### src/rtl/adc_serial_ctrl.sv
// Serial front-end for a 12-bit SPI-style ADC: turns a request into a burst of
// BURST_LEN conversions and presents each result with a one-cycle ready pulse.
module adc_serial_ctrl #(
    parameter int CLK_DIV    = 2,
    parameter int QUIET_CYC  = 4,
    parameter int BURST_LEN  = 8,
    parameter int FRAME_BITS = 16,
    parameter int DATA_W     = 12
) (
    input  logic              clk_i,
    input  logic              reset_n_i,
    input  logic              adc_data_req_i,
    output logic              adc_cs_n_o,
    output logic              adc_sclk_o,
    input  logic              adc_sdata_i,
    output logic [DATA_W-1:0] adc_data_o,
    output logic              adc_data_rdy_o,
    output logic              frame_err_o,
    output logic              busy_o
);

    localparam int CNT_MAX = (CLK_DIV > QUIET_CYC) ? CLK_DIV : QUIET_CYC;
    localparam int CNT_W   = $clog2(CNT_MAX + 1);
    localparam int BIT_W   = $clog2(FRAME_BITS);

    localparam logic [CNT_W-1:0] DIV_LAST   = CNT_W'(CLK_DIV - 1);
    localparam logic [CNT_W-1:0] QUIET_LAST = CNT_W'(QUIET_CYC - 1);
    localparam logic [BIT_W-1:0] BIT_LAST   = BIT_W'(FRAME_BITS - 1);
    localparam logic [7:0]       BURST_END  = 8'(BURST_LEN);

    typedef enum logic [2:0] {IDLE, SETUP, SHIFT, LATCH, QUIET} state_e;

    state_e                  state_q, state_d;
    logic [CNT_W-1:0]        cnt_q, cnt_d;
    logic [BIT_W-1:0]        bit_q, bit_d;
    logic [7:0]              burst_q, burst_d;
    logic [FRAME_BITS-1:0]   shreg_q, shreg_d;
    logic                    phase_q, phase_d;
    logic                    cs_n_q, cs_n_d;
    logic                    sclk_q, sclk_d;
    logic [DATA_W-1:0]       data_q, data_d;
    logic                    rdy_q, rdy_d;
    logic                    err_q, err_d;
    logic                    busy_q, busy_d;

    always_ff @(posedge clk_i or negedge reset_n_i) begin
        if (!reset_n_i) begin
            state_q <= IDLE;
            cnt_q   <= '0;
            bit_q   <= '0;
            burst_q <= '0;
            shreg_q <= '0;
            phase_q <= 1'b0;
            cs_n_q  <= 1'b1;
            sclk_q  <= 1'b1;
            data_q  <= '0;
            rdy_q   <= 1'b0;
            err_q   <= 1'b0;
            busy_q  <= 1'b0;
        end else begin
            state_q <= state_d;
            cnt_q   <= cnt_d;
            bit_q   <= bit_d;
            burst_q <= burst_d;
            shreg_q <= shreg_d;
            phase_q <= phase_d;
            cs_n_q  <= cs_n_d;
            sclk_q  <= sclk_d;
            data_q  <= data_d;
            rdy_q   <= rdy_d;
            err_q   <= err_d;
            busy_q  <= busy_d;
        end
    end

    always_comb begin
        state_d = state_q;
        cnt_d   = cnt_q;
        bit_d   = bit_q;
        burst_d = burst_q;
        shreg_d = shreg_q;
        phase_d = phase_q;
        cs_n_d  = cs_n_q;
        sclk_d  = sclk_q;
        data_d  = data_q;
        rdy_d   = 1'b0;
        err_d   = err_q;
        busy_d  = busy_q;

        case (state_q)
            IDLE: begin
                cs_n_d = 1'b1;
                sclk_d = 1'b1;
                busy_d = 1'b0;
                if (adc_data_req_i) begin
                    state_d = SETUP;
                    cs_n_d  = 1'b0;
                    busy_d  = 1'b1;
                    burst_d = '0;
                    cnt_d   = '0;
                end
            end
            SETUP: begin
                if (cnt_q == DIV_LAST) begin
                    state_d = SHIFT;
                    cnt_d   = '0;
                    bit_d   = '0;
                    phase_d = 1'b0;
                    sclk_d  = 1'b0;
                end else begin
                    cnt_d = cnt_q + CNT_W'(1);
                end
            end
            SHIFT: begin
                // phase_q: 0 = SCLK low half, 1 = SCLK high half
                if (cnt_q == DIV_LAST) begin
                    cnt_d = '0;
                    if (!phase_q) begin
                        sclk_d  = 1'b1;
                        phase_d = 1'b1;
                        shreg_d = {shreg_q[FRAME_BITS-2:0], adc_sdata_i};
                    end else if (bit_q == BIT_LAST) begin
                        state_d = LATCH;
                    end else begin
                        sclk_d  = 1'b0;
                        phase_d = 1'b0;
                        bit_d   = bit_q + BIT_W'(1);
                    end
                end else begin
                    cnt_d = cnt_q + CNT_W'(1);
                end
            end
            LATCH: begin
                cs_n_d  = 1'b1;
                data_d  = shreg_q[DATA_W-1:0];
                err_d   = |shreg_q[FRAME_BITS-1:DATA_W];
                rdy_d   = 1'b1;
                burst_d = burst_q + 8'd1;
                cnt_d   = '0;
                state_d = QUIET;
            end
            QUIET: begin
                if (cnt_q == QUIET_LAST) begin
                    cnt_d = '0;
                    if (burst_q == BURST_END) begin
                        state_d = IDLE;
                        busy_d  = 1'b0;
                    end else begin
                        state_d = SETUP;
                        cs_n_d  = 1'b0;
                    end
                end else begin
                    cnt_d = cnt_q + CNT_W'(1);
                end
            end
            default: state_d = IDLE;
        endcase
    end

    assign adc_cs_n_o     = cs_n_q;
    assign adc_sclk_o     = sclk_q;
    assign adc_data_o     = data_q;
    assign adc_data_rdy_o = rdy_q;
    assign frame_err_o    = err_q;
    assign busy_o         = busy_q;

endmodule

### config.mk
export PLATFORM = asap7
export DESIGN_NAME = adc_serial_ctrl
export DESIGN_NICKNAME = d
export VERILOG_FILES = /design/src/rtl/adc_serial_ctrl.sv
export SDC_FILE = /design/constraint.sdc
export NUM_CORES = 1
export LEC_CHECK = 0
export BUFFER_PORTS_ARGS = -buffer_cell BUFx4_ASAP7_75t_R
export CORE_MARGIN = 1.2
export CORE_UTILIZATION = 60
export CORNER = TC
export DETAILED_ROUTE_END_ITERATION = 10
export PLACE_DENSITY = 0.87
export SYNTH_ARGS = -nofsm -noshare
export SYNTH_HDL_FRONTEND = slang
export SYNTH_SLANG_ARGS = --single-unit
### constraint.sdc
# times in ps, capacitances in fF
create_clock -name clk_i -period 344 [get_ports clk_i]
set_input_delay 86 -clock clk_i [delete_from_list [all_inputs] [get_ports clk_i]]
set_output_delay 86 -clock clk_i [all_outputs]
set_load 1 [all_outputs]
### asap7_excerpts/config.mk
# Some lines of asap7/config.mk
# The design's config.mk overrides what is set with ?=.
export DONT_USE_CELLS          = *x1p*_ASAP7* *xp*_ASAP7*
export DONT_USE_CELLS          += SDF* ICG*
export IO_PLACER_H             ?= M4
export IO_PLACER_V             ?= M5
export MIN_ROUTING_LAYER       ?= M2
export MIN_CLK_ROUTING_LAYER   ?= M4
export MAX_ROUTING_LAYER       ?= M7
### asap7_excerpts/tech.lef
# Some lines of asap7/lef/asap7_tech_1x_201209.lef
LAYER M1
  TYPE ROUTING ;
  DIRECTION VERTICAL ;
  PITCH 0.036 ;
  WIDTH 0.018 ;
END M1
LAYER M2
  TYPE ROUTING ;
  DIRECTION HORIZONTAL ;
  WIDTH 0.018 ;
  PITCH 0.045 0.036 ;
END M2
LAYER M3
  TYPE ROUTING ;
  DIRECTION VERTICAL ;
  PITCH 0.036 ;
  WIDTH 0.018 ;
END M3
LAYER M4
  TYPE ROUTING ;
  DIRECTION HORIZONTAL ;
  PITCH 0.048 ;
  WIDTH 0.024 ;
END M4
LAYER M5
  TYPE ROUTING ;
  DIRECTION VERTICAL ;
  PITCH 0.048 ;
  WIDTH 0.024 ;
END M5
LAYER M6
  TYPE ROUTING ;
  DIRECTION HORIZONTAL ;
  PITCH 0.064 ;
  WIDTH 0.032 ;
END M6
LAYER M7
  TYPE ROUTING ;
  DIRECTION VERTICAL ;
  PITCH 0.064 ;
  WIDTH 0.032 ;
  TYPE ROUTING ;
  DIRECTION VERTICAL ;
END M7
# Some lines of asap7/lef/asap7sc7p5t_28_R_1x_220121a.lef
SITE asap7sc7p5t
  CLASS CORE ;
  SIZE 0.054 BY 0.270 ;
END asap7sc7p5t
### asap7_excerpts/setRC.tcl
# Some lines of asap7/setRC.tcl
# Resistance in kohm and capacitance in fF, per um of wire. Final timing uses extracted values instead.
set_layer_rc -layer M2 -resistance 4.62311E-02 -capacitance 1.84542E-01
set_layer_rc -layer M3 -resistance 3.63251E-02 -capacitance 1.53955E-01
set_layer_rc -layer M4 -resistance 2.03083E-02 -capacitance 1.89434E-01
set_layer_rc -layer M5 -resistance 1.93005E-02 -capacitance 1.71593E-01
set_layer_rc -layer M6 -resistance 1.18619E-02 -capacitance 1.76146E-01
set_layer_rc -layer M7 -resistance 1.25311E-02 -capacitance 1.47030E-01
set_wire_rc -signal -resistance 3.23151E-02 -capacitance 1.73323E-01
set_wire_rc -clock -resistance 5.13971E-02 -capacitance 1.44549E-01
### asap7_excerpts/cells.lib
/* An excerpt, not the whole library; the values are those that the flow read. It holds, for a
   selection of cell families, the type with the most total area after synthesis (run 1). Some cells
   of the worst setup path after synthesis (run 1) are included. Some of that path's arcs have their
   delay table, with only the index points near the path's slews and loads. Of an arc's conditions,
   only those that set its delay on the path are kept. Further tables are examples, with their first
   few index points only. All files have the units and conditions of the first. Everything else is
   left out. */
/* asap7/lib/NLDM/asap7sc7p5t_AO_RVT_TT_nldm_211120.lib.gz */
library (asap7sc7p5t_AO_RVT_TT_nldm_211120) {
  delay_model : table_lookup;
  capacitive_load_unit (1,ff);
  leakage_power_unit : "1pW";
  time_unit : "1ps";
  voltage_unit : "1V";
  input_threshold_pct_fall : 50;
  input_threshold_pct_rise : 50;
  nom_temperature : 25;
  nom_voltage : 0.7;
  output_threshold_pct_fall : 50;
  output_threshold_pct_rise : 50;
  slew_lower_threshold_pct_fall : 10;
  slew_lower_threshold_pct_rise : 10;
  slew_upper_threshold_pct_fall : 90;
  slew_upper_threshold_pct_rise : 90;
  operating_conditions (PVT_0P7V_25C) {
    process : 1;
    temperature : 25;
    voltage : 0.7;
  }
  cell (AOI21x1_ASAP7_75t_R) {
    area : 0.11664;
    leakage_power () {
      value : 126.959;
    }
    pin (Y) {
      direction : output;
      function : "(!A1 * !B) + (!A2 * !B)";
    }
    pin (A1) {
      direction : input;
      capacitance : 1.11252;
    }
    pin (A2) {
      direction : input;
      capacitance : 0.963289;
    }
    pin (B) {
      direction : input;
      capacitance : 1.13437;
    }
  }
}
/* asap7/lib/NLDM/asap7sc7p5t_INVBUF_RVT_TT_nldm_220122.lib.gz */
library (asap7sc7p5t_INVBUF_RVT_TT_nldm_211120) {
  lu_table_template (delay_template_7x7_x1) {
    variable_1 : input_net_transition;
    variable_2 : total_output_net_capacitance;
  }
  cell (BUFx6f_ASAP7_75t_R) {
    area : 0.1458;
    pin (Y) {
      direction : output;
      function : "A";
      timing () {
        related_pin : "A";
        timing_sense : positive_unate;
        timing_type : combinational;
        cell_rise (delay_template_7x7_x1) {
          index_1 ("10, 20, 40");
          index_2 ("5.76, 11.52");
          values ( \
            "18.8364, 23.095", \
            "22.1322, 26.3731", \
            "27.1907, 31.4782" \
          );
        }
      }
    }
    pin (A) {
      direction : input;
      capacitance : 1.20287;
    }
  }
}
/* asap7/lib/NLDM/asap7sc7p5t_OA_RVT_TT_nldm_211120.lib.gz */
library (asap7sc7p5t_OA_RVT_TT_nldm_211120) {
  power_lut_template (power_template_7x7_x1) {
    variable_1 : input_transition_time;
    variable_2 : total_output_net_capacitance;
  }
  cell (OA21x2_ASAP7_75t_R) {
    area : 0.10206;
    leakage_power () {
      value : 177.822;
    }
    pin (Y) {
      direction : output;
      function : "(A1 * B) + (A2 * B)";
      internal_power () {
        related_pin : "B";
        when : "(!A1 * A2)";
        rise_power (power_template_7x7_x1) {
          index_1 ("5, 10");
          index_2 ("1.44, 2.88");
          values ( \
            "0.171632, 0.179926", \
            "0.167973, 0.176017" \
          );
        }
      }
    }
    pin (A1) {
      direction : input;
      capacitance : 0.554684;
    }
    pin (A2) {
      direction : input;
      capacitance : 0.584891;
    }
    pin (B) {
      direction : input;
      capacitance : 0.572654;
    }
  }
}
/* asap7/lib/NLDM/asap7sc7p5t_SEQ_RVT_TT_nldm_220123.lib */
library (asap7sc7p5t_SEQ_RVT_TT_nldm_220123) {
  lu_table_template (delay_template_7x7) {
    variable_1 : input_net_transition;
    variable_2 : total_output_net_capacitance;
  }
  power_lut_template (passive_power_template_7x1) {
    variable_1 : input_transition_time;
  }
  cell (DFFASRHQNx1_ASAP7_75t_R) {
    area : 0.37908;
    leakage_power () {
      value : 288.555;
    }
    pin (QN) {
      direction : output;
      function : "IQN";
      timing () {
        related_pin : "CLK";
        timing_sense : non_unate;
        timing_type : rising_edge;
        cell_rise (delay_template_7x7) {
          index_1 ("5, 10");
          index_2 ("0.72, 1.44, 2.88");
          values ( \
            "51.286, 56.4726, 65.0016", \
            "53.0107, 58.1956, 66.7304" \
          );
        }
      }
    }
    pin (CLK) {
      direction : input;
      capacitance : 0.462899;
      internal_power () {
        when : "(!D * !RESETN * !SETN * !QN)";
        rise_power (passive_power_template_7x1) {
          index_1 ("5, 10, 20");
          values ( \
            "0.267014, 0.264108, 0.259228" \
          );
        }
      }
    }
    pin (D) {
      direction : input;
      capacitance : 0.561679;
    }
    pin (RESETN) {
      direction : input;
      capacitance : 0.73979;
    }
    pin (SETN) {
      direction : input;
      capacitance : 1.07945;
    }
    ff (IQN,IQNN) {
      clear : "!SETN";
      clocked_on : "CLK";
      next_state : "!D";
      preset : "!RESETN";
    }
  }
}
/* asap7/lib/NLDM/asap7sc7p5t_SIMPLE_RVT_TT_nldm_211120.lib.gz */
library (asap7sc7p5t_SIMPLE_RVT_TT_nldm_211120) {
  lu_table_template (delay_template_7x7_x1) {
    variable_1 : input_net_transition;
    variable_2 : total_output_net_capacitance;
  }
  cell (AND2x4_ASAP7_75t_R) {
    area : 0.1458;
    pin (Y) {
      direction : output;
      function : "(A * B)";
      timing () {
        related_pin : "B";
        timing_sense : positive_unate;
        timing_type : combinational;
        cell_rise (delay_template_7x7_x1) {
          index_1 ("20, 40");
          index_2 ("2.88, 5.76");
          values ( \
            "23.3771, 26.9482", \
            "28.2726, 31.9331" \
          );
        }
      }
    }
    pin (A) {
      direction : input;
      capacitance : 1.02282;
    }
    pin (B) {
      direction : input;
      capacitance : 0.986417;
    }
  }
  cell (NAND2x1_ASAP7_75t_R) {
    area : 0.08748;
    leakage_power () {
      value : 91.2355;
    }
    pin (Y) {
      direction : output;
      function : "(!A) + (!B)";
    }
    pin (A) {
      direction : input;
      capacitance : 0.990183;
    }
    pin (B) {
      direction : input;
      capacitance : 0.990331;
    }
  }
  cell (XOR2x1_ASAP7_75t_R) {
    area : 0.17496;
    pin (Y) {
      direction : output;
      function : "(A * !B) + (!A * B)";
      timing () {
        related_pin : "B";
        timing_sense : positive_unate;
        timing_type : combinational;
        when : "!A";
        cell_rise (delay_template_7x7_x1) {
          index_1 ("10, 20, 40");
          index_2 ("1.44, 2.88");
          values ( \
            "22.5274, 28.1194", \
            "25.231, 30.916", \
            "29.4448, 35.0869" \
          );
        }
      }
    }
    pin (A) {
      direction : input;
      capacitance : 1.519;
    }
    pin (B) {
      direction : input;
      capacitance : 1.52258;
    }
  }
}
Use of the excerpt's cells after synthesis (run 1)
Instances and area: DFFASRHQNx1 (number 52, total area 19.712 sq um); OA21x2 (number 28, total area 2.858 sq um); AOI21x1 (number 22, total area 2.566 sq um); NAND2x1 (number 18, total area 1.575 sq um); BUFx6f (number 3, total area 0.437 sq um); XOR2x1 (number 1, total area 0.175 sq um); AND2x4 (number 1, total area 0.146 sq um); types not in the excerpt (27) (number 140, total area 12.072 sq um); total (number 265, total area 39.541 sq um).

Worst setup path after synthesis (run 1), arc by arc
OpenSTA, ideal clock, no wires.

Path kind: reg-to-reg. Launch clock arrival: 0.0 ps.

Arc by arc: DFFASRHQNx1 (timing arc CLK -> QN, edges rise -> rise, input slew 0.0 ps, fanout 1, output load 1.20 fF, cell delay 53.0 ps, output arrival 53.0 ps); BUFx6f (timing arc A -> Y, edges rise -> rise, input slew 23.9 ps, fanout 10, output load 8.79 fF, cell delay 25.4 ps, output arrival 78.4 ps); XOR2x1 (timing arc B -> Y, edges rise -> rise, input slew 17.4 ps, fanout 3, output load 2.47 fF, cell delay 28.6 ps, output arrival 107.0 ps); AND5x2 (timing arc E -> Y, edges rise -> rise, input slew 29.6 ps, fanout 8, output load 6.33 fF, cell delay 55.5 ps, output arrival 162.4 ps); AND2x4 (timing arc B -> Y, edges rise -> rise, input slew 37.7 ps, fanout 3, output load 3.16 fF, cell delay 28.1 ps, output arrival 190.5 ps); NAND2x2 (timing arc B -> Y, edges rise -> fall, input slew 13.0 ps, fanout 6, output load 6.02 fF, cell delay 16.0 ps, output arrival 206.5 ps); BUFx6f (timing arc A -> Y, edges fall -> fall, input slew 27.9 ps, fanout 10, output load 9.62 fF, cell delay 28.5 ps, output arrival 235.0 ps); AOI21x1 (timing arc A2 -> Y, edges fall -> rise, input slew 16.0 ps, fanout 1, output load 0.56 fF, cell delay 12.4 ps, output arrival 247.4 ps).

Data arrival time: 247.4 ps. Required time: 319.5 ps. Path slack: 72.0 ps.

==> impl_results.md, run 1 <==
* Crit path DAT at approximately 340 ps
* CTS Buf Count at 5
* Syn_area_per_cell at 0.1492 sq um
* Fin crit share at 87.74%
* Global-route wire length before repair at 1089 um
* M4 WL at ~54 um
* Final Hold Viols at 0
* IO Pins at 21
* Net load switching power at approximately 0.067 mW
* Iteration-0 DRC Markers at 86
* DRT antenna net count at 0
* Final GP Congestion at between 0.5 and 0.6
* Total track usage at ~7.4%
* Hold Path Class: in2async
* Fin. max-slew vios at 0
* Fmax at between 3 and 4 GHz
* Outcome: complete, no violations
* Setup Buffers After CTS at 0
* Setup TNS at 0 ps
* Share of layout cells above drive strength 1 at 27.81%
* Final worst slack at approximately 42 ps
* Initial Util at 62.76%
* Worst slack at placement at roughly 53 ps
* M3 routed WL at approximately 330 um
* Top cell type's share of synthesized area at approximately half
* Unrepaired setup endpoints after global routing: false
* H-tree levels at 2
* Max cap viols at 0
* Final Skew at 6.443 ps
* Crit path capture type: register
* #FFs+latches synth at 52
* Chip Height at ~11 um
* DRC viols at 0
* Synth Instances at 265
* Worst-margin pin slew at between 100 and 150 ps
* Max Root-Sink Buffers at 2
* Ant. Diodes at 0
* GR Overflow Total at 0
* Port Buf Inserts at 20
* Vias in the first global route at about 2,500
* Hold Buf Count CTS at 0
* Total core area at ~63 sq um
* Worst-Skew Late Latency at slightly below 60 ps
* Fillers at 308
* Pwr dens at 4802 mW/mm^2
* Worst slew margin at between 50% and 60%
* Layout area overhead at 15.08%
* CTS tree: done
* Worst EP required at roughly 380 ps
* Maximum vdd drop at 1.634 mV
* Routed Wire Length at 629 um
* HPWL after DPL at about 460 um
* Wire per inst at between 1.5 and 2 um
* Cell Int Power at 0.1519 mW
* DRT Pass-1 Iters at 4
* Reg power frac at a little under three fifths
* Combinational Power Share at under 10%
* Cts repair resizes at 0
* Cell taking the most area after synthesis: DFFASRHQNx1
* Seq/Total Area, Yosys at between 40% and 50%
* Post-route cell area at ~46 sq um
* Synth Cell Area at between 30 and 40 sq um
* Maximum number of pins on one net before global-route repair at 53
* CP Class: reg2reg
* Die Wd at 10.52 um
* Netlist cell types at 34
* Leak at roughly 40 nW
* Ys Warns at 1
* Vias/cell at between 6 and 7
* Die area at ~110 sq um
* Worst-path clk slew at 45 ps
* Final Critical Period at 301.8 ps
* Vias at 2,560
* CP max FO at 15
* Finish-stage setup viols at 0
* # rows at 29
* Power share of the clock group at 39.4%
* Startpoint types: register
* Routed length on M2 at ~230 um
* Nets at about 340
* Clk sinks at 52
* Sw frac at slightly above 30%
* Top cells by area, synth: DFFASRHQNx1, OA21x2, AOI21x1
* CTS Root Cell: BUFx2
* Placed Area at 44.79 sq um
## state kept, by name, summed over array words and instances (netlist names)
register	flops
shreg_q	16
adc_data_o	12
burst_q	8
bit_q	4
cnt_q	3
state_q	3
adc_cs_n_o	1
adc_data_rdy_o	1
adc_sclk_o	1
busy_o	1
frame_err_o	1
phase_q	1
## power by group through the flow
| stage | clock network, mW | registers [mW] | logic, mW |
|---|---|---|---|
| floorplan | 0 | 0.125 | 0.00612 |
| global placement | 0 | 0.126 | 0.0106 |
| detailed placement | 0 | 0.126 | 0.0107 |
| CTS | 0.0868 | 0.121 | 0.0107 |
| global route | 0.0911 | 0.122 | 0.0120 |
| finish | 0.0861 | 0.121 | 0.0110 |
## kinds of logic (layout without fill, tap and decap cells)
logic type,after synthesis,count (layout),synth area share [%]
AND/OR/NAND/NOR,83,83,20.32
AO/OA/AOI/OAI,79,79,21.57
flip-flops,52,52,49.85
buffers and inverters,48,70,7.301
XOR/XNOR,2,2,0.8481
other,1,52,0.1106
## metrics by stage
step | total power [mW] | cells | util (%) | hold slack, ps
CTS | 0.2189 | 396 | 72.23 | 43.76
floorplan | 0.1316 | 316 | - | 55.13
detailed placement | 0.1365 | 388 | 71.09 | 57.32
global placement | 0.1364 | 388 | 71.09 | 57.49
global route | 0.2246 | 396 | 72.23 | 42.47
finish | 0.2185 | 396 | 72.23 | 42.62
## worst max-delay path, cell delays in order (launching register included)
cell         delay, ps
DFFASRHQNx1         95
XOR2x1              41
AND5x2              59
AND2x4              30
NAND2x2             30
AOI21x1             21
## cell usage after synthesis (all sizes together)
cell type	n
DFFASRHQN	52
NOR2	8
AND5	3
AND3	10
OAI21	10
AO221	1
AOI211	1
OR5	1
BUF	12
AOI21	22
OR3	8
AND2	18
INV	36
OAI22	1
OA211	1
XOR2	2
AO21	14
TIEHI	1
AO32	1
OR4	3
AND4	6
NAND2	21
OA21	28
OR2	5
## path summary, 6_finish.rpt
check                              end   startpoint  slack [ps]  cells after the start
min reg2reg                shreg_q[15]  shreg_q[15]          55                      1
max reg2reg                 shreg_q[4]   state_q[0]          42                      5
max in group asynchronous   adc_sclk_o    reset_n_i         240                      1
max                         shreg_q[4]   state_q[0]          42                      5
min                             busy_o    reset_n_i          43                      1
min in group clk_i          shreg_q[0]  adc_sdata_i          49                      2
## layer usage
metal  global-route usage (%)  up-vias  part of all wire, %
M2                      16.71     1437                   36
M4                      2.156       19                  8.6
M5                      1.781        0                  2.4
M1                          -      970                    -
M3                      15.25      134                   53
M6                          0        0                    0
M7                          0        -                    0
## layout make-up
class / count / area (sq um) / area share, %
multi-input combinational: 164 / 16.90 / 37.14
tie: 52 / 2.274 / 4.998
clock buffer: 7 / 0.6415 / 1.410
sequential: 52 / 19.71 / 43.32
tap: 58 / 1.691 / 3.717
timing repair buffer: 26 / 2.624 / 5.767
clock inverter: 1 / 0.07290 / 0.1602
inverter: 36 / 1.589 / 3.492
## cell usage in the layout (no fill, tap or decap), drive strengths merged, types with 2 or more instances in the layout
master / netlist / final
INV: 36 / 37
AND3: 10 / 10
AND4: 6 / 6
BUF: 12 / 33
AND5: 3 / 3
OA21: 28 / 28
AOI21: 22 / 22
XOR2: 2 / 2
NOR2: 8 / 8
OR4: 3 / 3
NAND2: 21 / 21
OR2: 5 / 5
OAI21: 10 / 10
TIEHI: 1 / 52
DFFASRHQN: 52 / 52
AND2: 18 / 18
AO21: 14 / 14
OR3: 8 / 8
Power figures use the tool's default switching activity.
==> inputs of run 2 (changes only) <==
--- a/config.mk
+++ b/config.mk
@@ -11,6 +11,7 @@
 export CORNER = TC
 export DETAILED_ROUTE_END_ITERATION = 10
 export PLACE_DENSITY = 0.87
+export RECOVER_POWER = 100
 export SYNTH_ARGS = -nofsm -noshare
 export SYNTH_HDL_FRONTEND = slang
 export SYNTH_SLANG_ARGS = --single-unit
==> run 2 against run 1 <==
  * Sequential cell count did not move
  * Clock skew rose by 0.055 ps
  * Via count barely moved
  * Largest power group unchanged
  * Combinational power barely moved
  * Non-clock buffer count did not move
==> impl_results.md, run 2 (same netlist as run 1, synthesis figures left out) <==
* M3 routed WL at 332 um
* Final Skew at ~6.5 ps
* GR Overflow Total at 0
* Worst slew margin at 27.19%
* Worst EP required at about 380 ps
* Vias at around 2,600
* Delay-heaviest family, CP: simple AND/OR/NAND/NOR gates
* Worst-margin pin slew at roughly 230 ps
* Sequential Area at slightly below 20 sq um
* Area occupied by multi-input gates at ~17 sq um
* Crit path capture type: register
* Outcome: complete, no violations
* CP max FO at 15
* Unrepaired setup endpoints after global routing: false
* Worst Hold Launch: adc_sdata_i
* Finish-stage setup viols at 0
* CP peak stage delay at approximately 95 ps
* CTS tree: done
* Worst-path clk slew at roughly 46 ps
* # rows at 29
* Max Root-Sink Buffers at 2
* Cells after DPL at 388
* Die area at 110.6 sq um
* Worst R2R Start: state_q[0]
* Worst Setup SP: state_q[0]
* Clk sinks at 52
* Crit path DAT at about 350 ps
* Pwr dens at approximately 4800 mW/mm^2
* HPWL after DPL at 459.9 um
* Hold Path Class: in2reg
* Fmax at 3.165 GHz
* H-tree levels at 2
* IO Pins at 21
* Leak at about 40 nW
* Most frequent cells in the layout: DFFASRHQNx1, TIEHIx1, INVx1, OA21x2, AOI21x1
* CTS Buf Count at 5
* Chip Height at roughly 11 um
* Die Wd at approximately 11 um
* Fillers at between 300 and 400
* Setup TNS at 0 ps
* Hold Buf Count CTS at 0
* Ant. Diodes at 0
* Routed length on M2 at between 200 and 250 um
* Non-filler cells, final at 396
* Final Critical Period at around 320 ps
* Cts repair resizes at 0
* Port Buf Inserts at 20
* Final GP Congestion at approximately 0.56
* Maximum number of pins on one net before global-route repair at 53
* DRT Pass-1 Iters at 4
* Iteration-0 DRC Markers at 85
* Max cap viols at 0
* Total core area at between 60 and 70 sq um
* Most flop-heavy register: shreg_q
* Total track usage at 7.374%
* Worst-Skew Late Latency at 58 ps
* Setup Buffers After CTS at 0
* Initial Util at a little over three fifths
* Fin. max-slew vios at 0
* Maximum vdd drop at about 1.6 mV
* Vias in the first global route at 2,456
* DRT antenna net count at 0
* Critical-path cell list: XOR2x1 > AND5x1 > AND2x4 > NAND2x2 > AOI21x1
* Vias/cell at 6.470
* CP bufs+invs at 0
* Pwr Total at approximately 0.22 mW
* Nets at ~340
* M4 WL at between 50 and 60 um
* DRC viols at 0
* Startpoint types: register
* Share of layout cells above drive strength 1 at about 28%
* CTS Root Cell: BUFx2
* CP Class: reg2reg
* Wire per inst at approximately 1.6 um
* Fin crit share at about nine tenths
* Largest register FFs at 16
* Final Hold Viols at 0
* Layout area overhead at 14.49%
* Routed Wire Length at 629 um
* CP max stage cell: DFFASRHQNx1
* Global-route wire length before repair at around 1100 um
[run 2: cell count changes in the layout (fill, tap and decap cells not counted)]
cell / previous run / this run
BUFx2: 6 / 9
BUFx3: 5 / 3
AND5x1: 2 / 3
AND5x2: 1 / 0
BUFx4: 20 / 19
[run 2: worst paths after layout]
path	slack (ps)	to	cells past startpoint
worst max-delay path	28	shreg_q[4]	5
worst min-delay path	49	shreg_q[0]	2
worst max register to register	28	shreg_q[4]	5
worst min register to register	55	shreg_q[15]	1
max in group asynchronous	188	adc_sclk_o	1
min in group asynchronous	67	busy_o	1
[run 2: metrics by stage]
stage | worst slack (ps) | hold slack, ps | util, % | area (sq um)
global placement | 55.28 | 57.49 | 71.09 | 44.79
finish | 28.04 | 49.40 | 71.86 | 45.27
floorplan | 72.04 | 55.13 | - | 41.77
CTS | 44.80 | 43.76 | 72.23 | 45.50
global route | 20.82 | 46.16 | 71.86 | 45.27
detailed placement | 52.58 | 57.32 | 71.09 | 44.79
[run 2: layer usage]
layer,vias up,share of wire (%),global-route usage (%)
M6,0,0,0
M7,-,0,0
M4,19,8.4,2.156
M5,0,2.4,1.781
M2,1440,36,16.71
M3,133,53,15.25
M1,970,-,-
[run 2: area by class of cell]
class,count,share of cell area [%]
sequential,52,43.54
multi-input combinational,164,36.94
timing repair buffer,26,5.668
tie,52,5.024
tap,58,3.736
inverter,36,3.510
clock buffer,7,1.417
clock inverter,1,0.1610
[run 2: power breakdown]
part           internal (mW)  total (mW)  switching, mW
clock                 0.0311      0.0863         0.0551
combinational        0.00193      0.0109        0.00894
sequential             0.119       0.121        0.00267
total                  0.152       0.219         0.0667
[run 2: worst register-to-register path: stages (launching register included)]
cell	delay, ps
DFFASRHQNx1	95
XOR2x1	39
AND5x1	72
AND2x4	36
NAND2x2	30
AOI21x1	24
==> inputs of run 3 (changes only) <==
--- a/config.mk
+++ b/config.mk
@@ -6,6 +6,7 @@
 export NUM_CORES = 1
 export LEC_CHECK = 0
 export BUFFER_PORTS_ARGS = -buffer_cell BUFx4_ASAP7_75t_R
+export CORE_ASPECT_RATIO = 0.8
 export CORE_MARGIN = 1.2
 export CORE_UTILIZATION = 60
 export CORNER = TC
==> run 3 against run 2 <==
  * Clock-buffer cell count shrank 1
  * Cell count shrank 1.3%
  * Critical path depth shrank 1
  * Routed wire length shrank 0.95%
  * Clock skew grew 0.61 ps
  * Via count grew 1.3%
  * Clock power grew 1%
  * Die area grew 0.24%
  * Worst setup slack gained 4.6 ps
  * Critical path type unchanged
  * Largest power group unchanged
==> impl_results.md, run 3 (same netlist as run 1, synthesis figures left out) <==
* Hold Path Class: in2reg
* Initial Util at about 62%
* Fin crit share at roughly 91%
* Hold Buf Count CTS at 0
* Finish-stage setup viols at 0
* Sequential Area at 19.71 sq um
* CP Class: reg2reg
* M4 WL at 58 um
* Global-route wire length before repair at between 1000 and 1500 um
* Max cap viols at 0
* DRT Pass-1 Iters at 3
* Most flop-heavy register: shreg_q
* Share of layout cells above drive strength 1 at a little over a quarter
* Vias in the first global route at about 2,300
* M3 routed WL at 308 um
* Worst-margin pin slew at ~240 ps
* Setup TNS at 0 ps
* IO Pins at 21
* Most frequent cells in the layout: DFFASRHQNx1, TIEHIx1, INVx1, OA21x2, AOI21x1
* Hold slack at just over 50 ps
* CP max FO at 17
* Port Buf Inserts at 20
* Vias/cell at 6.637
* Clk sinks at 52
* Final Skew at roughly 7 ps
* Largest register FFs at 16
* Routed length on M2 at roughly 240 um
* Maximum vdd drop at 1.761 mV
* Total track usage at 7.257%
* DRT antenna net count at 0
* Startpoint types: register
* Final core utilization at a little under three quarters
* Total core area at between 60 and 70 sq um
* Crit path capture type: register
* CTS Buf Count at 5
* Chip Height at approximately 9.7 um
* Worst-Skew Late Latency at between 50 and 60 ps
* Final Hold Viols at 0
* Pwr Total at 0.2196 mW
* HPWL after DPL at around 450 um
* Fmax at 3.212 GHz
* Ant. Diodes at 0
* # rows at 26
* Die Wd at between 10 and 15 um
* Routed Wire Length at between 600 and 700 um
* Outcome: complete, no violations
* Maximum number of pins on one net before global-route repair at between 50 and 60
* GR Overflow Total at 0
* Max Used Layer: M5
* Final GP Congestion at just under 0.6
* Worst EP required at 388 ps
* DRC viols at 0
* Iteration-0 DRC Markers at 88
* Area occupied by multi-input gates at ~17 sq um
* H-tree levels at 2
* Leak at 39.58 nW
* CTS tree: done
* Unrepaired setup endpoints after global routing: false
* Die area at about 110 sq um
* Wire per inst at 1.593 um
* Non-filler cells, final at 391
* Nets at around 340
* Layout area overhead at 13.86%
* CTS Root Cell: BUFx2
* Fillers at roughly 340
* Setup Buffers After CTS at 0
* Cts repair resizes at 0
* Worst-path clk slew at approximately 47 ps
* Vias at 2,595
* Max Root-Sink Buffers at 2
* Final Critical Period at slightly above 300 ps
* Crit path DAT at roughly 360 ps
* Pwr dens at a little under 5000 mW/mm^2
* Fin. max-slew vios at 0
* Worst slew margin at about a quarter
* Cells after DPL at around 380
-- run 3: stage by stage --
stage / cell area (sq um) / setup WS [ps]
floorplan: 41.77 / 72.04
global placement: 44.70 / 61.26
detailed placement: 44.70 / 55.62
CTS: 45.43 / 52.05
global route: 45.02 / 24.21
finish: 45.02 / 32.62
-- run 3: worst paths after layout --
| check | start | to | slack, ps | cells past startpoint |
|---|---|---|---|---|
| max | state_q[0] | shreg_q[0] | 33 | 4 |
| min | adc_sdata_i | shreg_q[0] | 51 | 2 |
| max reg2reg | state_q[0] | shreg_q[0] | 33 | 4 |
| min reg2reg | adc_cs_n_o | adc_cs_n_o | 55 | 1 |
| max in group asynchronous | reset_n_i | adc_cs_n_o | 172 | 1 |
| min in group asynchronous | reset_n_i | state_q[2] | 57 | 1 |
-- run 3: area by class of cell --
type	instances	area share, %
Inverter	36	3.530
Clock buffer	6	1.263
Clock inverter	2	0.3562
Sequential cell	52	43.78
Tap cell	52	3.368
Tie cell	52	5.052
Timing Repair Buffer	27	5.861
Multi-Input combinational cell	164	36.79
-- run 3: worst max-delay path, stage by stage (launching register included) --
cell	delay, ps
DFFASRHQNx1	92
XOR2x1	38
AND5x1	69
AND3x2	62
AO21x2	33
-- run 3: power breakdown --
group	total, mW	switching (mW)	internal, mW
combinational	0.0108	0.00888	0.00193
clock	0.0874	0.0576	0.0298
sequential	0.121	0.00258	0.119
total	0.220	0.0691	0.150
-- run 3: layer usage --
metal  track usage [%]  vias up
M1                   -      971
M3               14.22      150
M5               2.154        0
M2               17.17     1450
M6                   0        0
M4               1.809       24
M7                   0        -
